**src/rtl/div_sequencer_pkg.sv**
```systemverilog
// div_sequencer_pkg: shared divider state encodings, ready flags and EX ALU op codes.
package div_sequencer_pkg;
  typedef enum logic [1:0] {DIV_IDLE, DIV_BYZERO, DIV_BUSY, DIV_DONE} div_state_t;
  localparam logic DIV_RESULT_READY = 1'b1;
  localparam logic DIV_RESULT_NOT_READY = 1'b0;
  localparam logic [7:0] EXE_DIV_OP = 8'b0001_1010;
  localparam logic [7:0] EXE_DIVU_OP = 8'b0001_1011;
endpackage

```
**src/rtl/div_step.sv**
```systemverilog
// div_step: one combinational restoring-division iteration (shift in a dividend bit, trial subtract).
module div_step #(
  parameter int WIDTH = 32
) (
  input  logic [WIDTH-1:0] rem,
  input  logic [WIDTH-1:0] divisor,
  input  logic             bit_in,
  output logic [WIDTH-1:0] rem_next,
  output logic             q
);
  logic [WIDTH:0] wide;
  assign wide = {rem, bit_in};
  assign q = wide >= {1'b0, divisor};
  assign rem_next = q ? WIDTH'(wide - {1'b0, divisor}) : WIDTH'(wide);
endmodule

```
**src/rtl/div_sequencer.sv**
```systemverilog
// div_sequencer: multi-cycle radix-2 restoring divider with control FSM, returns {remainder, quotient}.
module div_sequencer
  import div_sequencer_pkg::*;
#(
  parameter int WIDTH = 32
) (
  input  logic               clk,
  input  logic               rst,
  input  logic               start_i,
  input  logic               signed_i,
  input  logic [WIDTH-1:0]   oprand1_i,
  input  logic [WIDTH-1:0]   oprand2_i,
  input  logic               annul_i,
  output logic [2*WIDTH-1:0] result_o,
  output logic               ready_o,
  output logic               stall_o
);
  localparam int CW = $clog2(WIDTH);
  div_state_t state, nxt;
  logic [CW-1:0] cnt;
  logic [WIDTH-1:0] dvd, dsr, rem, rem_n, mag1, mag2, quot_raw, quot, remd;
  logic q, neg_q, neg_r, accept, last;
  div_step #(.WIDTH(WIDTH)) u_step (
    .rem(rem),
    .divisor(dsr),
    .bit_in(dvd[WIDTH-1]),
    .rem_next(rem_n),
    .q(q)
  );
  assign mag1 = (signed_i & oprand1_i[WIDTH-1]) ? -oprand1_i : oprand1_i;
  assign mag2 = (signed_i & oprand2_i[WIDTH-1]) ? -oprand2_i : oprand2_i;
  assign accept = (state == DIV_IDLE) & start_i & ~annul_i;
  assign last = cnt == CW'(WIDTH - 1);
  // the dividend register doubles as the quotient shift register
  assign quot_raw = {dvd[WIDTH-2:0], q};
  assign quot = neg_q ? -quot_raw : quot_raw;
  assign remd = neg_r ? -rem_n : rem_n;
  assign ready_o = (state == DIV_DONE) ? DIV_RESULT_READY : DIV_RESULT_NOT_READY;
  assign stall_o = start_i & ~ready_o & ~annul_i;
  always_ff @(posedge clk or posedge rst)
    if (rst) state <= DIV_IDLE;
    else state <= nxt;
  always_comb begin
    nxt = DIV_IDLE;
    if (!annul_i)
      nxt = (state == DIV_IDLE)   ? (start_i ? ((oprand2_i == '0) ? DIV_BYZERO : DIV_BUSY) : DIV_IDLE) :
            (state == DIV_BYZERO) ? DIV_DONE :
            (state == DIV_BUSY)   ? (last ? DIV_DONE : DIV_BUSY) :
                                    (start_i ? DIV_DONE : DIV_IDLE);
  end
  always_ff @(posedge clk or posedge rst)
    if (rst) begin
      cnt <= '0;
      dvd <= '0;
      dsr <= '0;
      rem <= '0;
      neg_q <= 1'b0;
      neg_r <= 1'b0;
      result_o <= '0;
    end else begin
      if (accept) begin
        dvd <= mag1;
        dsr <= mag2;
        rem <= '0;
        cnt <= '0;
        neg_q <= signed_i & (oprand1_i[WIDTH-1] ^ oprand2_i[WIDTH-1]);
        neg_r <= signed_i & oprand1_i[WIDTH-1];
      end else if (state == DIV_BUSY) begin
        dvd <= quot_raw;
        rem <= rem_n;
        cnt <= cnt + 1'b1;
      end
      // result is nonzero only while in DONE; sign fix lands on the final iteration edge
      result_o <= (nxt != DIV_DONE) ? '0 : (state == DIV_BUSY) ? {remd, quot} : result_o;
    end
endmodule

```
**config.mk**
```make
export PLATFORM = ihp-sg13g2
export DESIGN_NAME = div_sequencer
export DESIGN_NICKNAME = d
export VERILOG_FILES = /design/src/rtl/div_sequencer_pkg.sv /design/src/rtl/div_step.sv /design/src/rtl/div_sequencer.sv
export SDC_FILE = /design/constraint.sdc
export NUM_CORES = 1
export LEC_CHECK = 0
export BUFFER_PORTS_ARGS = -buffer_cell sg13g2_buf_4
export CORE_MARGIN = 25
export CORE_UTILIZATION = 40
export DETAILED_ROUTE_END_ITERATION = 10
export PLACE_DENSITY_LB_ADDON = 0.1
export SLEW_MARGIN = 20
export SYNTH_ARGS = -nofsm -noshare
export SYNTH_HDL_FRONTEND = slang
export SYNTH_SLANG_ARGS = --single-unit
```
**constraint.sdc**
```tcl
create_clock -name clk -period 6.6 [get_ports clk]
set_input_delay 1.32 -clock clk [delete_from_list [all_inputs] [get_ports clk]]
set_output_delay 1.32 -clock clk [all_outputs]
set_load 0.005 [all_outputs]
```
==> results of run 1 <==
==> layout by cell type (no fill, tap or decap), types with 2 or more instances in the layout <==
cell type / Yosys / layout
o21ai_1: 221 / 221
or3_1: 26 / 26
or4_1: 7 / 7
and4_1: 3 / 3
nand2b_1: 51 / 51
and2_1: 33 / 33
nand4_1: 22 / 22
nand2_1: 185 / 185
dfrbpq_1: 169 / 169
xor2_1: 54 / 54
buf_8: 2 / 33
a21o_1: 23 / 23
mux2_1: 28 / 28
nor4_2: 5 / 5
and3_1: 10 / 10
inv_1: 58 / 67
a221oi_1: 23 / 23
buf_4: 16 / 134
nor2b_1: 40 / 40
nor4_1: 26 / 26
nor2_2: 2 / 2
nand3b_1: 10 / 10
nand3_1: 82 / 82
buf_1: 175 / 136
a22oi_1: 10 / 10
a21oi_1: 83 / 83
nor2_1: 132 / 132
nor3_1: 60 / 60
buf_16: 0 / 16
xnor2_1: 113 / 113
or2_1: 23 / 23
==> sequential cells by signal (all words and copies together) (netlist names) <==
signal	flops
cnt	5
result_o	64
neg_r	1
neg_q	1
dsr	32
state	2
rem	32
dvd	32
==> metrics by stage <==
| step | cells | cell area, sq um | util | worst slack, ns | total power (uW) |
|---|---|---|---|---|---|
| final | 1831 | 25900 | 0.453 | 1.95 | 4780 |
| after global routing | 1831 | 25900 | 0.453 | 1.54 | 5070 |
| after CTS | 1831 | 25900 | 0.453 | 1.94 | 4780 |
| after detailed placement | 1773 | 24300 | 0.426 | 1.94 | 3690 |
| after global placement | 1773 | 24300 | 0.426 | 2.06 | 3680 |
| after floorplan | 1725 | 23200 | - | 2.20 | 3310 |
==> worst min-delay path by stage <==
| stage | startpoint | end | cells past startpoint |
|---|---|---|---|
| final | cnt[3]$_DFFE_PP0P_ | cnt[3]$_DFFE_PP0P_ | 2 |
| after floorplan | cnt[3]$_DFFE_PP0P_ | cnt[3]$_DFFE_PP0P_ | 2 |
| after global routing | cnt[3]$_DFFE_PP0P_ | cnt[3]$_DFFE_PP0P_ | 2 |
| after CTS | cnt[3]$_DFFE_PP0P_ | cnt[3]$_DFFE_PP0P_ | 2 |
| after detailed placement | cnt[3]$_DFFE_PP0P_ | cnt[3]$_DFFE_PP0P_ | 2 |
| after global placement | cnt[3]$_DFFE_PP0P_ | cnt[3]$_DFFE_PP0P_ | 2 |
==> per-layer routing <==
| layer | global-route usage | part of all wire | vias to the layer above |
|---|---|---|---|
| Metal1 | - | - | 6078 |
| Metal2 | 0.197 | 0.52 | 5316 |
| Metal3 | 0.141 | 0.46 | 153 |
| Metal4 | 0.000654 | 0.016 | 0 |
| Metal5 | 0 | 0 | - |
==> cells in the mapped netlist, drive strengths merged (26+ instances only) <==
cell type,n,share of area
buf,222,0.078
nor2,134,0.042
or3,26,0.014
nand3,82,0.032
nor2b,41,0.016
a21oi,83,0.032
inv,58,0.014
nand2b,51,0.020
xor2,54,0.034
mux2,28,0.022
nor4,31,0.017
dfrbpq,169,0.36
o21ai,221,0.086
nor3,61,0.024
and2,33,0.013
xnor2,113,0.071
nand2,186,0.058
==> worst register-to-register path: cells and delay by family, from the launching register on <==
| kind | cells | stage delay [ns] |
|---|---|---|
| compound gates | 8 | 2.18 |
| buf+inv | 1 | 0.19 |
| simple gates | 7 | 1.93 |
| flops | 1 | 0.23 |
==> kinds of logic after synthesis <==
kind of cell / count (synthesis)
AOI/OAI and AO/OA: 360
xor gates and xnor gates: 167
buffers and inverters: 280
DFF: 169
muxes: 29
and+or+nand+nor: 720
==> where the power goes <==
group          total [uW]  switching (uW)  internal, uW
clock                1090             361           723
combinational        1890            1150           744
sequential           1800             164          1630
total                4780            1680          3100
==> area by class of cell <==
| class | instances | area share |
|---|---|---|
| clock inverters | 9 | 0.00189 |
| inverters | 58 | 0.0122 |
| clock buffers | 49 | 0.0581 |
| flip-flops and latches | 169 | 0.320 |
| multi-input cells | 1276 | 0.495 |
| repair buffers | 270 | 0.113 |
==> summary.txt, run 1 <==
Clocking
  – Resize count post-CTS: 0
  – H-tree depth: 5
  – Total CTS buffers: 49
  – Sink Count: 169
  – Worst skew pair latency: 0.38 ns
  – Clk pin slew, worst setup/hold paths: about 0.03 ns
  – CTS tree: built
  – Post-CTS setup buffer count: 0
  – Root buffer cell: buf_8
  – Clk buf depth: 3
  – Cts hold-fix bufs: 0

Timing
  – Min Tclk post-route: roughly 4.7 ns
  – Worst-Margin Slew: between 1 and 1.5 ns
  – Max-slew violations: 0
  – Pins over their fanout limit: 1
  – Setup Skew: roughly 0.011 ns
  – Rel. slew slack: 0.570
  – Max Clk Rate: 215 MHz
  – Period utilization: 0.705
  – Hold slack: roughly 0.29 ns
  – Setup violators final: 0
  – Final count of hold timing violations: 0
  – RSZ-0062 raised after global routing: no
  – Setup TNS: 0 ns

Setup path
  – Critical register-to-register path startpoint: dsr[0]$_DFFE_PP0P_
  – CP Launch Type: flip-flop
  – Largest stage delay, worst path: 0.52 ns
  – Crit path depth: 16
  – Critical Path AT: 4.89 ns
  – CP Cell Sequence: nor2b_2 -> o21ai_1 -> o21ai_1 -> a221oi_1 -> o21ai_1 -> a221oi_1 -> a21oi_1 -> buf_1 -> o21ai_1 -> nand4_1 -> or4_1 -> nor4_2 -> nand4_1 -> nor4_2 -> a21o_1 -> nand4_1
  – Cell repeated most along the worst path: o21ai_1
  – Crit path kind: reg -> reg
  – Slowest CP cell: a221oi_1
  – Worst Setup End Kind: flip-flop
  – CP endpoint: result_o[63]$_DFFE_PP0P_
  – Worst Path Buf+Inv: 1
  – FF-to-FF End: result_o[63]$_DFFE_PP0P_
  – Critical Path Source: dsr[0]$_DFFE_PP0P_
  – R2R setup slack: 1.95 ns
  – Delay-heaviest family, CP: compound AO/OA/AOI/OAI gates
  – R2R cell count: 16
  – WP data required: 6.84 ns
  – Max FO, Critical Path: 8

Run
  – Max-cap violations: 0

Global routing
  – GR Overflow Total: 0
  – Vias in the first global route: 12000
  – First-pass GRT wire length: 83000 um
  – Initial antenna violation count: 0
  – GRT Total Usage: 0.0835
  – Largest net degree at the start of global routing: 17

Detailed routing
  – Final ANT Viol Nets: 0
  – Metal3 WL: 25300 um
  – Metal2 wire length: 28300 um
  – Via density: 6.31
  – DRC Markers: 0
  – Pre-Repair DR Iteration Count: 4
  – Drt wl/cell: 29.8 um
  – Total number of vias: 11500
  – WL Metal4: slightly below 900 um
  – DRT Wirelength: approximately 54000 um
  – First DRT Iteration DRCs: 582

Floorplan
  – Core area: 57200 sq um
  – Die area: 84600 sq um
  – Well Taps: 0
  – Die W: approximately 290 um
  – Die height: just under 300 um
  – Top-Level Pins: roughly 140
  – Initial Util: 0.406
  – Row Count: 63

Min path
  – Hold/Removal Path Class: reg -> reg

Logic synthesis
  – Sequential area share after synthesis: 0.357
  – FF+latch count, synth: between 150 and 200
  – Post-synthesis mux area share: 0.0235
  – Syn Area/Cell: 13.5 sq um
  – Syn Nets: 1794
  – Simple-Gate Fraction of Synth Area: 0.273
  – Cell Area, Synth: 23200 sq um
  – Ys flop type: dfrbpq_1
  – Warnings, synthesis: 1
  – Compound-Gate Fraction of Synth Area: 0.150
  – Largest family of logic cells by synthesized area: simple AND/OR/NAND/NOR gates
  – Post-synthesis xor/xnor area fraction: 0.104
  – Netlist cell types: 35
  – Synthesized netlist cell count: 1725

Power
  – VDD IR max: 3.90 mV
  – Power per cell area: ~180 nW/um^2
  – Leakage power: 2.08 uW

Placed design
  – Port buffer count: 134
  – Post-DP HPWL: 44300 um
  – Routability Congestion: 0.510

Status
  – Status: complete, but fails checks
  – Failing checks: max-fanout violations

Final layout
  – Multi-input logic area: between 10000 and 15000 sq um
  – Fraction of layout cells with a size suffix above 1: 0.105
  – Storage element area: between 8000 and 9000 sq um
  – Fill count: 3540
  – N_diodes: 0
  – Total Nets Final: 1893
  – Syn-to-layout area delta: 11.5%
Note: power is estimated with default switching activity, not from simulation.
==> inputs of run 2 (changes only) <==
==> constraint.sdc (replaced) <==
create_clock -name clk -period 4.4 [get_ports clk]
set_input_delay 0.88 -clock clk [delete_from_list [all_inputs] [get_ports clk]]
set_output_delay 0.88 -clock clk [all_outputs]
set_load 0.005 [all_outputs]
==> run 2 against run 1 <==
Against the previous run: the flow still finishes with violations (max-fanout violations); clock power grew 51%; highest routed layer is now Metal5; sequential cell count is the same; cell area grew 0.71%; core utilization grew 0.32 points; critical path type unchanged; worst setup slack lost 1.4 ns; fmax grew 22%; clock skew grew 0.0052 ns; critical path depth grew 3; via count grew 2.5%; critical endpoint is now result_o[28]$_DFFE_PP0P_.
==> summary.txt, run 2 (synthesized netlist as in run 1, its figures left out) <==
Status
  – Status: complete, but fails checks
  – Failing checks: max-fanout violations

Floorplan
  – Die area: 84600 sq um (unchanged)
  – Well Taps: 0 (unchanged)
  – Die W: 291 um (unchanged)
  – Initial Util: 0.406 (unchanged)
  – Die height: 291 um (unchanged)
  – Core area: 57200 sq um (unchanged)
  – Row Count: 63 (unchanged)
  – Top-Level Pins: 135 (unchanged)

Detailed routing
  – DRT Wirelength: 56100 um (+3.0%)
  – First DRT Iteration DRCs: 585 (+0.52%)
  – Total number of vias: 11800 (+2.5%)
  – Metal2 wire length: 29000 um (+2.6%)
  – Pre-Repair DR Iteration Count: 4 (unchanged)
  – Via density: 6.39 (+1.3%)
  – DRC Markers: 0 (unchanged)
  – Final ANT Viol Nets: 0 (unchanged)
  – WL Metal4: 1350 um (+55%)
  – Drt wl/cell: 30.3 um (+1.8%)
  – Metal3 WL: 25700 um (+1.6%)

Final layout
  – Syn-to-layout area delta: 12.3%
  – N_diodes: 0 (unchanged)
  – Max FFs per register: 64 (unchanged)
  – Most frequent cells in the layout: 221 x o21ai_1, 185 x nand2_1, 169 x dfrbpq_1
  – Total Nets Final: 1915 (+1.2%)
  – Fraction of layout cells with a size suffix above 1: 0.110 (+0.00415)
  – Commonest non-fill, non-tap cell in the layout: o21ai_1
  – Cell Count, Final, Fillers Out: 1853 (+1.2%)
  – Largest Register: result_o

Placed design
  – Port buffer count: 134 (unchanged)
  – Post-DP HPWL: 45000 um (+1.8%)
  – Routability Congestion: 0.512 (+0.33%)
  – # placed instances: 1795 (+1.2%)

Clocking
  – CTS tree: built
  – Root buffer cell: buf_8
  – Cts hold-fix bufs: 0 (unchanged)
  – Sink Count: 169 (unchanged)
  – Post-CTS setup buffer count: 0 (unchanged)
  – Clk pin slew, worst setup/hold paths: 0.03 ns (about the same)
  – Total CTS buffers: 49 (unchanged)
  – Resize count post-CTS: 0 (unchanged)
  – Clk buf depth: 3 (unchanged)
  – Worst skew pair latency: 0.38 ns (about the same)
  – H-tree depth: 5 (unchanged)

Timing
  – Setup violators final: 0 (unchanged)
  – RSZ-0062 raised after global routing: no
  – Setup TNS: 0 ns (unchanged)
  – Rel. slew slack: 0.785 (+0.215)
  – Min Tclk post-route: 3.83 ns (-0.825 ns)
  – Worst-Margin Slew: 0.538 ns (-0.539 ns)
  – Final count of hold timing violations: 0 (unchanged)
  – Max Clk Rate: 261 MHz (+22%)
  – Period utilization: 0.870 (+0.165)
  – Setup Skew: 0.0164 ns (+0.00520 ns)
  – Hold slack: 0.289 ns (-0.00155 ns)
  – Pins over their fanout limit: 1 (unchanged)
  – Max-slew violations: 0 (unchanged)

Power
  – Power per cell area: 278 nW/um^2 (+51%)
  – Part of the power in the clock network: 0.227 (about the same)
  – Int Pwr: 4700 uW (+52%)
  – Reg power frac: 0.373 (-0.003)
  – Comb power frac: 0.400 (+0.003)
  – Sw frac: 0.352 (+0.00114)
  – Leakage power: 2.08 uW (-0.35%)
  – Switch Pwr: 2550 uW (+52%)
  – VDD IR max: 3.96 mV (+1.7%)

Global routing
  – Vias in the first global route: 12200 (+1.7%)
  – GR Overflow Total: 0 (unchanged)
  – Initial antenna violation count: 0 (unchanged)
  – GRT Total Usage: 0.0869 (+0.00338)
  – First-pass GRT wire length: 86000 um (+3.7%)
  – Largest net degree at the start of global routing: 17 (unchanged)

Setup path
  – Critical Path AT: 4.08 ns (-0.81 ns)
  – CP Launch Type: flip-flop
  – Crit path kind: reg -> reg
  – CP Cell Sequence: nand3b_1 -> and2_1 -> o21ai_1 -> a221oi_1 -> o21ai_1 -> buf_1 -> and2_1 -> o21ai_1 -> buf_2 -> buf_2 -> or4_1 -> nor4_2 -> nand4_1 -> or4_1 -> buf_1 -> or2_1 -> o21ai_1 -> xor2_1 -> a21oi_1
  – Slowest CP cell: a221oi_1
  – Worst Setup End Kind: flip-flop
  – Worst Path Buf+Inv: 4 (+3)
  – Delay-heaviest family, CP: simple AND/OR/NAND/NOR gates
  – R2R setup slack: 0.57 ns (-1.37 ns)
  – Cell repeated most along the worst path: o21ai_1
  – Max FO, Critical Path: 8 (unchanged)
  – WP data required: 4.65 ns (-2.19 ns)
  – Largest stage delay, worst path: 0.28 ns (-0.24 ns)

Run
  – Max-cap violations: 0 (unchanged)

Min path
  – Hold/Removal Path Class: reg -> reg
==> run 2: cell count changes in the layout (fill, tap and decap cells not counted), sizes merged <==
cell | previous run | this run
buf | 319 | 341
==> run 2: metal layers <==
metal,part of all wire,GRT usage
Metal5,0.00043,0
Metal4,0.024,0.000604
Metal3,0.46,0.145
Metal2,0.52,0.208
==> run 2: layout make-up <==
| cell class | count | area (sq um) |
|---|---|---|
| fill | 3545 | 31100 |
| multi-input combinational | 1276 | 12800 |
| sequential | 169 | 8280 |
| timing repair buffer | 292 | 3120 |
| clock buffer | 49 | 1500 |
| inverter | 58 | 316 |
| clock inverter | 9 | 49.0 |
==> run 2: final timing paths <==
kind	from	endpoint	depth (start not counted)
worst max-delay path	dsr[1]$_DFFE_PP0P_	result_o[28]$_DFFE_PP0P_	19
max in group asynchronous	rst	dsr[1]$_DFFE_PP0P_	6
worst max register to register	dsr[1]$_DFFE_PP0P_	result_o[28]$_DFFE_PP0P_	19
worst min register to register	cnt[3]$_DFFE_PP0P_	cnt[3]$_DFFE_PP0P_	2
min in group asynchronous	rst	cnt[3]$_DFFE_PP0P_	2
worst min-delay path	cnt[3]$_DFFE_PP0P_	cnt[3]$_DFFE_PP0P_	2
==> run 2: stage by stage <==
step | instance area (sq um) | total power [uW] | setup slack (ns) | utilization
final | 26100 | 7260 | 0.572 | 0.456
after global placement | 24500 | 5590 | 0.410 | 0.429
after floorplan | 23200 | 4960 | 0.439 | -
after CTS | 26100 | 7270 | 0.619 | 0.456
after detailed placement | 24500 | 5600 | 0.387 | 0.429
after global routing | 26100 | 7710 | 0.177 | 0.456
==> run 2: worst reg2reg max path: stages, from the launching register on <==
cell and delay, ns:
dfrbpq_1 0.26, nand3b_1 0.16, and2_1 0.10, o21ai_1 0.16, a221oi_1 0.28, o21ai_1 0.24, buf_1 0.19, and2_1 0.16
o21ai_1 0.22, buf_2 0.21, buf_2 0.14, or4_1 0.27, nor4_2 0.20, nand4_1 0.22, or4_1 0.25, buf_1 0.16
or2_1 0.15, o21ai_1 0.11, xor2_1 0.13, a21oi_1 0.07
==> run 2: power by group through the flow <==
stage	sequential [uW]	combinational, uW	clock, uW
finish	2710	2910	1650
global route	2740	3230	1740
CTS	2710	2900	1660
detailed placement	2720	2880	0
global placement	2720	2870	0
floorplan	2520	2440	0
==> inputs of run 3 (changes only) <==
--- a/config.mk
+++ b/config.mk
@@ -9,8 +9,10 @@
 export CORE_MARGIN = 25
 export CORE_UTILIZATION = 40
 export DETAILED_ROUTE_END_ITERATION = 10
+export GPL_ROUTABILITY_DRIVEN = 0
 export PLACE_DENSITY_LB_ADDON = 0.1
 export SLEW_MARGIN = 20
 export SYNTH_ARGS = -nofsm -noshare
 export SYNTH_HDL_FRONTEND = slang
 export SYNTH_SLANG_ARGS = --single-unit
+export TNS_END_PERCENT = 5
==> constraint.sdc (replaced) <==
create_clock -name clk -period 4.4 [get_ports clk]
set_input_delay 0 -clock clk [delete_from_list [all_inputs] [get_ports clk]]
set_output_delay 0 -clock clk [all_outputs]
set_load 0.005 [all_outputs]
==> run 3 against run 2 <==
Against the previous run: the flow still finishes with violations (max-fanout violations); sequential power about the same; register-to-register slack lost 0.04 ns; worst setup slack worse by 0.043 ns; clock skew shrank 0.0066 ns; sequential cell count did not move; via count increased by 2.6%; combinational power rose by 2%; largest cell class unchanged.
==> summary.txt, run 3 (synthesized netlist as in run 1, its figures left out) <==
Floorplan
  – Well Taps: 0 (unchanged)
  – Row Count: 63 (unchanged)
  – Die height: 291 um (unchanged)
  – Initial Util: 0.406 (unchanged)
  – Die area: 84600 sq um (unchanged)
  – Die W: 291 um (unchanged)
  – Core area: 57200 sq um (unchanged)
  – Top-Level Pins: 135 (unchanged)

Detailed routing
  – Via density: 6.29 (-1.5%)
  – Total number of vias: 12100 (+2.6%)
  – Metal3 WL: 26200 um (+1.6%)
  – Final ANT Viol Nets: 0 (unchanged)
  – WL Metal4: 1200 um (-11%)
  – Pre-Repair DR Iteration Count: 4 (unchanged)
  – DRC Markers: 0 (unchanged)
  – Drt wl/cell: 29.4 um (-2.8%)
  – First DRT Iteration DRCs: 634 (+8.4%)
  – DRT Wirelength: 56800 um (+1.2%)
  – Metal2 wire length: 29500 um (+1.5%)

Setup path
  – R2R cell count: 19 (unchanged)
  – Cell repeated most along the worst path: buf_1
  – FF-to-FF End: result_o[61]$_DFFE_PP0P_
  – Max FO, Critical Path: 8 (unchanged)
  – R2R setup slack: 0.53 ns (-0.04 ns)
  – Critical Path AT: 4.13 ns (+0.05 ns)
  – CP Cell Sequence: xnor2_1 -> and2_1 -> nand4_1 -> nor2b_1 -> o21ai_1 -> a221oi_1 -> a21oi_1 -> buf_1 -> buf_1 -> buf_2 -> a21oi_1 -> xnor2_1 -> nand2_1 -> nor4_1 -> nand4_1 -> buf_1 -> nor3_1 -> mux2_1 -> nand3_1
  – Largest stage delay, worst path: 0.34 ns (+0.06 ns)
  – WP data required: 4.65 ns (about the same)
  – Worst Setup End Kind: flip-flop
  – Slowest CP cell: a221oi_1
  – Crit path kind: reg -> reg
  – Critical register-to-register path startpoint: rem[11]$_DFFE_PP0P_
  – CP Launch Type: flip-flop

Final layout
  – Largest Register: result_o
  – Syn-to-layout area delta: 18.3%
  – Fraction of layout cells with a size suffix above 1: 0.103 (-0.00696)
  – Max FFs per register: 64 (unchanged)
  – Most frequent cells in the layout: 221 x o21ai_1, 185 x nand2_1, 169 x dfrbpq_1
  – Fill count: 3461 (-2.4%)
  – Commonest non-fill, non-tap cell in the layout: o21ai_1
  – Total Nets Final: 1992 (+4.0%)
  – N_diodes: 0 (unchanged)

Clocking
  – Resize count post-CTS: 0 (unchanged)
  – Total CTS buffers: 49 (unchanged)
  – Clk pin slew, worst setup/hold paths: 0.03 ns (about the same)
  – H-tree depth: 5 (unchanged)
  – Root buffer cell: buf_8
  – Clk buf depth: 3 (unchanged)
  – Sink Count: 169 (unchanged)
  – Worst skew pair latency: 0.38 ns (about the same)
  – CTS tree: built

Timing
  – Max Clk Rate: 258 MHz (-1.1%)
  – RSZ-0062 raised after global routing: no
  – Setup Skew: 0.00983 ns (-0.00659 ns)
  – Final count of hold timing violations: 0 (unchanged)
  – Setup violators final: 0 (unchanged)
  – Rel. slew slack: 0.776 (-0.00925)
  – Hold slack: 0.0678 ns (-0.221 ns)
  – Setup TNS: 0 ns (unchanged)
  – Worst-Margin Slew: 0.562 ns (+0.0232 ns)
  – Period utilization: 0.880 (+0.00978)
  – Max-slew violations: 0 (unchanged)
  – Pins over their fanout limit: 1 (unchanged)
  – Min Tclk post-route: 3.87 ns (+0.0431 ns)

Global routing
  – Largest net degree at the start of global routing: 17 (unchanged)
  – GR Overflow Total: 0 (unchanged)
  – First-pass GRT wire length: 86200 um (+0.19%)
  – Vias in the first global route: 12500 (+3.0%)
  – Initial antenna violation count: 0 (unchanged)
  – GRT Total Usage: 0.0867 (-0.000145)

Placed design
  – Post-DP HPWL: 44800 um (-0.46%)
  – Port buffer count: 134 (unchanged)

Min path
  – Hold path endpoint: dvd[11]$_DFFE_PP0P_
  – Hold path startpoint: start_i
  – Hold/Removal Path Class: in -> reg
  – Hold path cells: 4 (+2)

Power
  – VDD IR max: 16.3 mV (+310%)
  – Leakage power: 2.02 uW (-2.9%)
  – Power per cell area: 265 nW/um^2 (-4.6%)

Status
  – Status: complete, but fails checks
  – Failing checks: max-fanout violations

Run
  – Max-cap violations: 0 (unchanged)
-- run 3: worst max path at each step --
stage	start	end
floorplan	dvd[31]$_DFFE_PP0P_	result_o[63]$_DFFE_PP0P_
global placement	dvd[31]$_DFFE_PP0P_	result_o[63]$_DFFE_PP0P_
detailed placement	dvd[31]$_DFFE_PP0P_	result_o[63]$_DFFE_PP0P_
CTS	dvd[31]$_DFFE_PP0P_	result_o[63]$_DFFE_PP0P_
global route	rem[10]$_DFFE_PP0P_	result_o[63]$_DFFE_PP0P_
finish	rem[11]$_DFFE_PP0P_	result_o[61]$_DFFE_PP0P_
-- run 3: where the power goes --
part | internal (uW) | switching [uW]
combinational | 1190 | 1760
clock | 1090 | 555
sequential | 2450 | 247
total | 4720 | 2570
-- run 3: routing by layer --
metal / GRT usage / part of all wire
Metal2: 0.208 / 0.52
Metal3: 0.145 / 0.46
Metal4: 0.000201 / 0.021
Metal5: 0 / 0
-- run 3: what timing repair did --
item	in CTS	in global routing
endpoints found under the setup margin	0	2
hold buffers	92	0
setup buffers	0	2
hold endpoints to repair	74	0
-- run 3: layout make-up --
class,count,area (sq um),share of cell area
sequential,169,8280,0.301
timing repair buffer,369,4510,0.164
clock inverter,9,49.0,0.00178
clock buffer,49,1500,0.0548
inverter,58,316,0.0115
multi-input combinational,1276,12800,0.466
-- run 3: critical path, delay by kind of cell, from the launching register on --
family | cells | cell delay [ns]
buffers and inverters | 4 | 0.62
DFF | 1 | 0.29
muxes | 1 | 0.20
and+or+nand+nor | 8 | 1.42
AOI/OAI and AO/OA | 4 | 0.80
xor gates and xnor gates | 2 | 0.41
-- run 3: stage by stage --
stage / setup WS [ns] / total power (uW) / cell area, sq um / util / instances
after floorplan: 1.31 / 4960 / 23200 / - / 1725
after global placement: 0.625 / 5540 / 24400 / 0.427 / 1778
after detailed placement: 0.405 / 5560 / 24400 / 0.427 / 1778
after CTS: 0.352 / 7280 / 27400 / 0.480 / 1928
after global routing: 0.126 / 7710 / 27500 / 0.481 / 1930
final: 0.529 / 7290 / 27500 / 0.481 / 1930
